### src/rtl/serial_adder_if.sv
// Operand/result bundle for the bit-serial adder.
// The master drives the operands and start; the slave returns status and the result.
interface serial_adder_if #(
  parameter int unsigned WIDTH = 4
);
  logic             start;
  logic [WIDTH-1:0] a;
  logic [WIDTH-1:0] b;
  logic             busy;
  logic             done;
  logic [WIDTH-1:0] sum;
  logic             cout;

  modport master (
    output start, a, b,
    input  busy, done, sum, cout
  );

  modport slave (
    input  start, a, b,
    output busy, done, sum, cout
  );
endinterface

### src/rtl/serial_adder.sv
// Bit-serial WIDTH-bit adder: one bit pair per clock through a full adder made of two
// half-adder stages, with a single carry flip-flop chaining the bits.
module serial_adder #(
  parameter int unsigned WIDTH = 4
) (
  input  logic           clk,
  input  logic           rst_n,
  serial_adder_if.slave  bus
);

  localparam int unsigned CntW = $clog2(WIDTH) + 1;

  typedef enum logic [1:0] {StIdle, StRun, StDone} state_e;

  state_e            r_state, w_state_nxt;
  logic [WIDTH-1:0]  r_sa, w_sa_nxt;
  logic [WIDTH-1:0]  r_sb, w_sb_nxt;
  logic [WIDTH-1:0]  r_sr, w_sr_nxt;
  logic [WIDTH-1:0]  r_sum, w_sum_nxt;
  logic              r_cout, w_cout_nxt;
  logic              r_carry, w_carry_nxt;
  logic [CntW-1:0]   r_cnt, w_cnt_nxt;

  logic              w_p, w_g1, w_s, w_g2, w_c;
  logic              w_last;
  logic [WIDTH-1:0]  w_sr_shift;

  // First half adder on the operand bits, second folds in the carry.
  assign w_p  = r_sa[0] ^ r_sb[0];
  assign w_g1 = r_sa[0] & r_sb[0];
  assign w_s  = w_p ^ r_carry;
  assign w_g2 = w_p & r_carry;
  assign w_c  = w_g1 | w_g2;

  // New sum bit enters at the MSB; written this way so WIDTH=1 needs no special slice.
  assign w_sr_shift = WIDTH'({w_s, r_sr} >> 1);
  assign w_last     = (r_cnt == CntW'(WIDTH - 1));

  always_comb begin
    w_state_nxt = r_state;
    w_sa_nxt    = r_sa;
    w_sb_nxt    = r_sb;
    w_sr_nxt    = r_sr;
    w_sum_nxt   = r_sum;
    w_cout_nxt  = r_cout;
    w_carry_nxt = r_carry;
    w_cnt_nxt   = r_cnt;
    unique case (r_state)
      StIdle: begin
        if (bus.start) begin
          w_state_nxt = StRun;
          w_sa_nxt    = bus.a;
          w_sb_nxt    = bus.b;
          w_carry_nxt = 1'b0;
          w_cnt_nxt   = '0;
        end
      end
      StRun: begin
        w_sa_nxt    = r_sa >> 1;
        w_sb_nxt    = r_sb >> 1;
        w_sr_nxt    = w_sr_shift;
        w_carry_nxt = w_c;
        w_cnt_nxt   = r_cnt + CntW'(1);
        if (w_last) begin
          w_state_nxt = StDone;
          w_sum_nxt   = w_sr_shift;
          w_cout_nxt  = w_c;
        end
      end
      StDone:  w_state_nxt = StIdle;
      default: w_state_nxt = StIdle;
    endcase
  end

  always_ff @(posedge clk) begin
    if (!rst_n) begin
      r_state <= StIdle;
      r_sa    <= '0;
      r_sb    <= '0;
      r_sr    <= '0;
      r_sum   <= '0;
      r_cout  <= 1'b0;
      r_carry <= 1'b0;
      r_cnt   <= '0;
    end else begin
      r_state <= w_state_nxt;
      r_sa    <= w_sa_nxt;
      r_sb    <= w_sb_nxt;
      r_sr    <= w_sr_nxt;
      r_sum   <= w_sum_nxt;
      r_cout  <= w_cout_nxt;
      r_carry <= w_carry_nxt;
      r_cnt   <= w_cnt_nxt;
    end
  end

  assign bus.busy = (r_state == StRun);
  assign bus.done = (r_state == StDone);
  assign bus.sum  = r_sum;
  assign bus.cout = r_cout;

endmodule

### src/flat_wrapper.sv
// flat-port wrapper written by rule: the top's interface ports become plain ports
module serial_adder_flat 
#(
  parameter int unsigned WIDTH = 4
)
  (clk, rst_n, bus_start, bus_a, bus_b, bus_busy, bus_done, bus_sum, bus_cout);
  serial_adder_if #(.WIDTH(WIDTH)) bus_i ();
  input  logic clk;
  input  logic rst_n;
  input wire logic [$bits(bus_i.start)-1:0] bus_start;
  input wire logic [$bits(bus_i.a)-1:0] bus_a;
  input wire logic [$bits(bus_i.b)-1:0] bus_b;
  output wire logic [$bits(bus_i.busy)-1:0] bus_busy;
  output wire logic [$bits(bus_i.done)-1:0] bus_done;
  output wire logic [$bits(bus_i.sum)-1:0] bus_sum;
  output wire logic [$bits(bus_i.cout)-1:0] bus_cout;
  assign bus_i.start = bus_start;
  assign bus_i.a = bus_a;
  assign bus_i.b = bus_b;
  assign bus_busy = bus_i.busy;
  assign bus_done = bus_i.done;
  assign bus_sum = bus_i.sum;
  assign bus_cout = bus_i.cout;
  serial_adder #(.WIDTH(WIDTH)) u_core (.clk(clk), .rst_n(rst_n), .bus(bus_i));
endmodule
### config.mk
export PLATFORM = asap7
export DESIGN_NAME = serial_adder_flat
export DESIGN_NICKNAME = d
export VERILOG_FILES = /design/src/rtl/serial_adder_if.sv /design/src/rtl/serial_adder.sv /design/src/flat_wrapper.sv
export SDC_FILE = /design/constraint.sdc
export NUM_CORES = 1
export LEC_CHECK = 0
export ABC_AREA = 1
export BUFFER_PORTS_ARGS = -buffer_cell BUFx2_ASAP7_75t_R
export CAP_MARGIN = 20
export CORE_ASPECT_RATIO = 0.9
export CORE_UTILIZATION = 48
export CORNER = BC
export CTS_CLUSTER_DIAMETER = 40
export DETAILED_ROUTE_END_ITERATION = 6
export HOLD_SLACK_MARGIN = 6.0
export PLACE_DENSITY = 0.7
export SYNTH_ARGS = -nofsm -noshare
export SYNTH_HDL_FRONTEND = slang
export SYNTH_SLANG_ARGS = --single-unit
### constraint.sdc
# times in ps, capacitances in fF
create_clock -name clk -period 240 [get_ports clk]
set_input_delay 12 -clock clk [delete_from_list [all_inputs] [get_ports clk]]
set_output_delay 12 -clock clk [all_outputs]
set_load 2 [all_outputs]
==> results of run 1 <==
## report_power, final
part	switching, W	internal (W)	leakage (nW)	total (W)
sequential	0.00000589	0.000146	3.58	0.000152
clock	0.0000455	0.0000196	0.179	0.0000651
combinational	0.0000316	0.0000207	6.57	0.0000523
## state kept, by name (all words and copies together) (netlist names)
signal,cells
u_core.bus.cout,1
u_core.bus.sum,4
u_core.r_carry,1
u_core.r_cnt,3
u_core.r_sa,4
u_core.r_sb,4
u_core.r_sr,3
u_core.r_state,2
## worst min-delay path, cell delays in order
cell	delay, ps
BUFx2	13
NAND3x1	11
NAND3x1	14
NOR2x1	6
## cell type report
cell class	instances	area (um^2)
fillers	190	14.0
inverters	31	1.49
well taps	40	1.17
repair buffers	30	2.20
clock inverters	1	0.0729
clock buffers	3	0.219
multi-input cells	73	8.57
flip-flops and latches	22	6.42
## cell families (layout without fill, tap and decap cells)
group	count (synthesis)	after routing
compound gates	44	44
buf+inv	37	65
simple gates	28	28
flops	22	22
fa+ha+maj	1	1
## cells in the mapped netlist (all sizes together)
library cell   n  area (um^2)
AND3           1       0.0875
AO21           9        0.787
AOI21         18         2.10
AOI211         7         1.22
AOI22          1        0.146
BUF            6         1.08
DFFHQN        22         6.42
FA             1        0.204
INV           31         1.49
NAND2          7        0.612
NAND3          7         1.12
NOR2          12         1.11
NOR3           1        0.160
OA21           2        0.204
OAI21          7        0.816
## final timing paths
check                                        to              start  cells after the start
worst max register to register   u_core.r_sb[2]  u_core.r_state[1]                      4
worst min register to register   u_core.r_sr[1]     u_core.r_sr[1]                      1
worst min-delay path            u_core.r_cnt[1]          bus_start                      4
worst max-delay path                   bus_busy  u_core.r_state[0]                      2
## layer usage
| metal | track usage [%] | part of all wire, % | routed length (um) |
|---|---|---|---|
| M7 | 0 | 0 | 0 |
| M6 | 0 | 0 | 0 |
| M5 | 2.33 | 3.9 | 10 |
| M4 | 1.83 | 5.9 | 15 |
| M3 | 9.97 | 47 | 120 |
| M2 | 12.7 | 43 | 108 |
## through the flow
step	util (%)	power, W	instance area, um^2
2_1_floorplan	-	0.000202	17.6
3_3_place_gp	55.6	0.000205	19.0
3_5_place_dp	55.6	0.000205	19.0
4_1_cts	59.0	0.000270	20.1
5_1_grt	59.0	0.000277	20.1
6_report	59.0	0.000269	20.1
==> impl_metrics.toml, run 1 <==
[outcome]
status = "completed"

[routing]
viasPerCell = 5.41
first_iter_violations = 27
drc_errors = 0
detail_route.wl_per_cell_um = 1.27
detail_route.first_pass.iterations = 2
vias = 1081
wirelength_um = 254
ant_nets = 0

[global_routing]
track_usage_pct = 5.45
grt_first_pass_wirelength_um = 458
grt_max_degree = 21
grt_pass1_vias = 1137
grt-ovfl-total = 0

[placement]
place_hpwl_um = 194
pre_cts_ws_ps = 55.7
place.gp.congestion = 0.458
port_buffers = 17
placed_cells = 184

[cts]
cts_setup_buffers = 0
path_clk_slew_ps = 29
tritoncts = "done"
post_cts_resized = 0
clockRootBuffer = "BUFx2"
clk_path_buf_depth = 2
htreeDepth = 1
clock_latency_ps = 36
cts.sinks = 22
cts_buffers = 3
cts_hold_buf = 12

[timing]
hold_viol = 0
fmax_ghz = 5.31
tightest_slew_ps = 136
finalSetupViolations = 0
min_period_ps = 188
slew_headroom_pct = 57.4
timing.final.crit_share_pct = 78.4
final.hold.worst_slack_ps = 7.18
fin_setup_tns_ps = 0
drv_slew = 0
grt_setup_unrepaired = "false"
setup_ws_ps = 51.8
skew_ps = 3.06

[setup_path]
path_class = "reg -> out"
crit_buf_inv = 1
endpoint_kind = "primary output"
max_stage_delay_ps = 60
crit_chain = "NOR2x2 > BUFx2"
cp_top_family = "flip-flops"
worstPathMaxFanout = 20
cp_data_arrival_time_ps = 176
cp-start-kind = "flop"
r2r_setup_slack_ps = 58
worstPathRequired_ps = 228
critical-path-slowest-cell = "DFFHQNx1"

[synth]
synthAdderAreaFrac_pct = 1.16
synthesis.instances = 132
synth.distinct_cells = 20
synth_warnings = 1
synth_compound_area_share_pct = 30.1
syn-cell-area_um2 = 17.6
synth-seq-cells = 22
ys_seq_area_share_pct = 36.5
synth-simple-area-share_pct = 17.6
synth_comb_area_leader = "compound AO/OA/AOI/OAI gates"
synthesis.nets = 144
yosys.area_share.xor_xnor_pct = 0
syn_avg_cell_area_um2 = 0.133

[floorplanning]
die_x_um = 8.37
core-area_um2 = 34.1
die_area_um2 = 64.8
start_util_pct = 51.5
die_y_um = 7.74
io_pins = 18
rows = 20

[layout]
instances_no_fill = 200
synthToLayoutAreaGrowth_pct = 14.7
final_common_cell = "BUFx2"
mostFrequentLayoutCells = "BUFx2, INVx1, DFFHQNx1, AOI21x1, NOR2x1"
drive_gt1_share_pct = 25.0
num_antenna_cells = 0
layout.nets = 173

[job]
maxCapViolations = 0

[min_path]
min_path_type = "in -> reg"

[pwr]
p_leak_nw = 10.3
power_density_nw_per_um2 = 13400
peakVddDrop_uv = 3260
(Power assumes the default switching activity.)
==> run 2: changes to the inputs <==
Settings changed: PLACE_DENSITY 0.7 to 0.72.
Clock period 240 ps to 170 ps, I/O delays scaled along.
==> run 2 against run 1 <==
Net effect: register-to-register slack worse by 42 ps; clock power grew 24%; via count is 8.0% higher.
==> impl_metrics.toml, run 2 (synthesis results as in run 1) <==
[outcome]
status = "completed"

[cts]
tritoncts = "done"
path_clk_slew_ps = 27
clock_latency_ps = 34
htreeDepth = 1
clockRootBuffer = "BUFx2"
clk_path_buf_depth = 2
cts.sinks = 22
cts_buffers = 3

[timing]
fin_setup_tns_ps = 0
min_period_ps = 165
hold_viol = 0
slew_headroom_pct = 70.6
timing.final.crit_share_pct = 97.3
drv_slew = 0
tightest_slew_ps = 94.1
fmax_ghz = 6.04
grt_setup_unrepaired = "false"
skew_ps = 3.12
finalSetupViolations = 0

[placement]
place.gp.congestion = 0.460
port_buffers = 17
placed_cells = 189
place_hpwl_um = 200

[setup_path]
cp.depth = 3
startpoint = "u_core.r_state[0]"
worstPathMaxFanout = 13
max_stage_delay_ps = 55
endpoint_kind = "primary output"
path_class = "reg -> out"
timing.rr.end = "u_core.r_sb[2]"
reg2reg_from = "u_core.r_state[1]"
r2r_setup_slack_ps = 16
crit_buf_inv = 2
cp-start-kind = "flop"
worstPathRequired_ps = 162
critical-path-slowest-cell = "DFFHQNx2"
cp_top_family = "flip-flops"
cp_data_arrival_time_ps = 157
ff2ff_path_depth = 6
crit_chain = "NOR2x2 > BUFx3 > BUFx2"
endpoint = "bus_busy"

[floorplanning]
die_area_um2 = 64.8
core-area_um2 = 34.1
die_y_um = 7.74
io_pins = 18
rows = 20
die_x_um = 8.37
start_util_pct = 51.5

[layout]
num_antenna_cells = 0
synthToLayoutAreaGrowth_pct = 19.2
final_common_cell = "BUFx2"
finish.utilization_pct = 61.3
mostFrequentLayoutCells = "BUFx2, INVx1, DFFHQNx1, AOI21x1, NOR2x1"
drive_gt1_share_pct = 29.8
layout.nets = 182
instances_no_fill = 208

[global_routing]
grt_max_degree = 19
grt_first_pass_wirelength_um = 470
grt_pass1_vias = 1151
grt-ovfl-total = 0
track_usage_pct = 5.66

[min_path]
min_path_type = "in -> reg"

[routing]
detail_route.first_pass.iterations = 2
viasPerCell = 5.62
drc_errors = 0
wirelength_um = 265
vias = 1168
ant_nets = 0
detail_route.wl_per_cell_um = 1.27
first_iter_violations = 20

[pwr]
peakVddDrop_uv = 4950
power_w = 0.000375
p_leak_nw = 11.2
power_density_nw_per_um2 = 17900

[job]
maxCapViolations = 0
==> run 2: tightest hold or removal path: cells and delay by family <==
family	cells	cell delay, ps
buffers and inverters	3	28
AO/OA/AOI/OAI	2	13
AND/OR/NAND/NOR	1	7
==> run 2: power breakdown <==
part	leakage [nW]	switching, W	internal, W	total, W
registers	3.66	0.00000842	0.000206	0.000214
logic	7.39	0.0000462	0.0000338	0.0000800
clock network	0.130	0.0000566	0.0000243	0.0000809
==> run 2: repair_timing <==
action | in CTS | in global routing
endpoints found under the setup margin | 1 | 1
pin swaps | 0 | 0
resized for setup | 2 | 0
setup buffers | 2 | 1
hold endpoints to repair | 10 | 0
hold buffers | 13 | 0
==> run 2: worst min path at each step <==
stage / startpoint / end / slack [ps] / cells past startpoint
finish: bus_a[2] / u_core.r_sa[2] / 7 / 6
floorplan: rst_n / u_core.r_state[1] / 9 / 1
global placement: rst_n / u_core.r_state[1] / 26 / 2
detailed placement: rst_n / u_core.r_state[1] / 26 / 2
global route: bus_a[2] / u_core.r_sa[2] / 9 / 6
CTS: bus_a[2] / u_core.r_sa[2] / 7 / 6
==> run 2: metal layers <==
| metal | vias to the layer above | wire length (um) | global-route usage [%] |
|---|---|---|---|
| M7 | - | 0 | 0 |
| M6 | 0 | 0 | 0 |
| M5 | 0 | 10 | 1.65 |
| M4 | 14 | 16 | 2.36 |
| M3 | 32 | 133 | 11.3 |
| M2 | 632 | 104 | 12.3 |
| M1 | 490 | - | - |
==> run 2: layout make-up <==
class / count / area (um^2)
multi-input combinational: 73 / 8.57
clock buffer: 3 / 0.219
sequential: 22 / 6.44
tap: 40 / 1.17
timing repair buffer: 39 / 3.03
fill: 180 / 13.2
inverter: 31 / 1.49
==> run 2: stage by stage <==
step           hold WS [ps]  setup slack, ps  instance area, um^2
2_1_floorplan          8.51             17.4                 17.6
3_3_place_gp           25.8             24.7                 19.5
3_5_place_dp           25.7             22.8                 19.5
4_1_cts                6.62             2.63                 20.8
5_1_grt                8.62            0.634                 20.9
6_report               7.44             4.56                 20.9
==> run 3: changes to the inputs <==
Settings changed: CORE_ASPECT_RATIO 0.9 to default.
==> run 3 against run 2 <==
Net effect: via count down 1.7%; first-iteration DRC count is 50% higher; setup slack gained 2.4 ps; flip-flop and latch count did not move; sequential share of layout area unchanged; largest cell class unchanged; hold slack got worse by 0.78 ps; fmax is 1.5% higher; routed wire length increased by 0.75%; clock power is 15% higher; die area about the same.
==> impl_metrics.toml, run 3 (synthesis results as in run 1) <==
[pwr]
intPower_w = 0.000267
peakVddDrop_uv = 4810
clkPwrFrac_pct = 24.0
pwr-share-seq_pct = 55.5
power_switching_w = 0.000120
p_leak_nw = 10.9
combinationalPowerShare_pct = 20.5
power_density_nw_per_um2 = 18500
power_w = 0.000386
sw_frac_of_total_pct = 31.0

[layout]
n_fill_cell = 191
num_antenna_cells = 0
mostFrequentLayoutCells = "BUFx2, INVx1, DFFHQNx1, AOI21x1, NOR2x1"
layout.nets = 180
drive_gt1_share_pct = 29.3
final_common_cell = "BUFx2"
multi_input_comb_area_um2 = 8.57
finish.utilization_pct = 58.8
synthToLayoutAreaGrowth_pct = 19.2
ff_latch_area_um2 = 6.44

[routing]
detail_route.wl_per_cell_um = 1.27
first_iter_violations = 30
ant_nets = 0
wirelength_um = 267
vias = 1148
detail_route.first_pass.iterations = 2
drc_errors = 0
viasPerCell = 5.44

[cts]
path_clk_slew_ps = 28
clockRootBuffer = "BUFx2"
tritoncts = "done"
clk_path_buf_depth = 2
htreeDepth = 1
cts.sinks = 22
clock_latency_ps = 36
cts_buffers = 3

[timing]
drv_slew = 0
slew_headroom_pct = 71.3
grt_setup_unrepaired = "false"
final.hold.worst_slack_ps = 6.66
skew_ps = 3.36
min_period_ps = 163
fin_setup_tns_ps = 0
tightest_slew_ps = 91.7
fmax_ghz = 6.14
hold_viol = 0
timing.final.crit_share_pct = 95.9
finalSetupViolations = 0

[floorplanning]
io_pins = 18
die_y_um = 8.05
die_area_um2 = 64.8
core-area_um2 = 35.6
rows = 22
die_x_um = 8.05
start_util_pct = 49.3

[setup_path]
reg2reg_from = "u_core.r_state[1]"
timing.rr.end = "u_core.r_sr[2]"
worstPathMaxFanout = 8
worstPathRequired_ps = 162
startpoint = "u_core.r_state[1]"
endpoint_kind = "primary output"
cp_data_arrival_time_ps = 154
ff2ff_path_depth = 5
path_class = "reg -> out"
cp-start-kind = "flop"
r2r_setup_slack_ps = 25
endpoint = "bus_busy"

[global_routing]
grt_pass1_vias = 1156
grt_max_degree = 16
grt_first_pass_wirelength_um = 458
grt-ovfl-total = 0
track_usage_pct = 5.46

[min_path]
min_path_type = "in -> reg"

[placement]
port_buffers = 17
place_hpwl_um = 191
place.gp.congestion = 0.468

[outcome]
status = "completed"

[job]
maxCapViolations = 0
run 3: cell types whose count changed in the layout (fill, tap and decap cells not counted), sizes merged:
cell  before  now
BUF       42   40
INV       31   32
run 3: worst min path at each step:
stage | from | endpoint | slack, ps | cells past startpoint
3_5_place_dp | rst_n | u_core.r_state[1] | 26 | 2
3_3_place_gp | rst_n | u_core.r_state[1] | 26 | 2
5_1_grt | bus_a[2] | u_core.r_sa[2] | 7 | 6
4_1_cts | bus_a[0] | u_core.r_sa[0] | 7 | 6
6_report | bus_a[0] | u_core.r_sa[0] | 7 | 6
2_1_floorplan | rst_n | u_core.r_state[1] | 9 | 1
run 3: critical path, cell delays in order, from the launching register on:
cell and delay (ps):
DFFHQNx2 58, INVx5 9, NOR2x2 9, BUFx3 22, BUFx2 19
run 3: stage by stage:
stage	area, um^2	worst slack [ps]	instances
3_3_place_gp	19.6	24.5	193
2_1_floorplan	17.6	17.4	132
4_1_cts	20.9	3.74	211
6_report	20.9	7.01	211
5_1_grt	20.9	2.08	211
3_5_place_dp	19.6	21.7	193
run 3: repair_timing:
item	4_1_cts	5_1_grt
setup endpoints to repair	0	1
setup buffers	0	0
hold buffers	14	0
gates resized for setup	0	2
hold endpoints to repair	13	0
run 3: power groups by stage:
stage                Clock, W  Sequential, W  Combinational, W
global placement            0       0.000222         0.0000716
detailed placement          0       0.000222         0.0000724
floorplan                   0       0.000221         0.0000648
finish              0.0000928       0.000215         0.0000792
CTS                 0.0000933       0.000214         0.0000796
global route         0.000100       0.000215         0.0000831
run 3: final cells by class:
| class | instances | area share, % |
|---|---|---|
| well taps | 44 | 6.13 |
| multi-input cells | 73 | 41.0 |
| flip-flops and latches | 22 | 30.8 |
| repair buffers | 37 | 13.6 |
| clock buffers | 3 | 1.05 |
| inverters | 31 | 7.11 |
| clock inverters | 1 | 0.348 |
run 3: metal layers:
layer | share of wire [%] | wire (um) | up-vias | global-route usage (%)
M7 | 0 | 0 | - | 0
M2 | 42 | 111 | 606 | 12.7
M3 | 45 | 121 | 35 | 9.08
M1 | - | - | 487 | -
M5 | 9.0 | 24 | 0 | 3.97
M6 | 0 | 0 | 0 | 0
M4 | 3.7 | 10 | 20 | 1.38
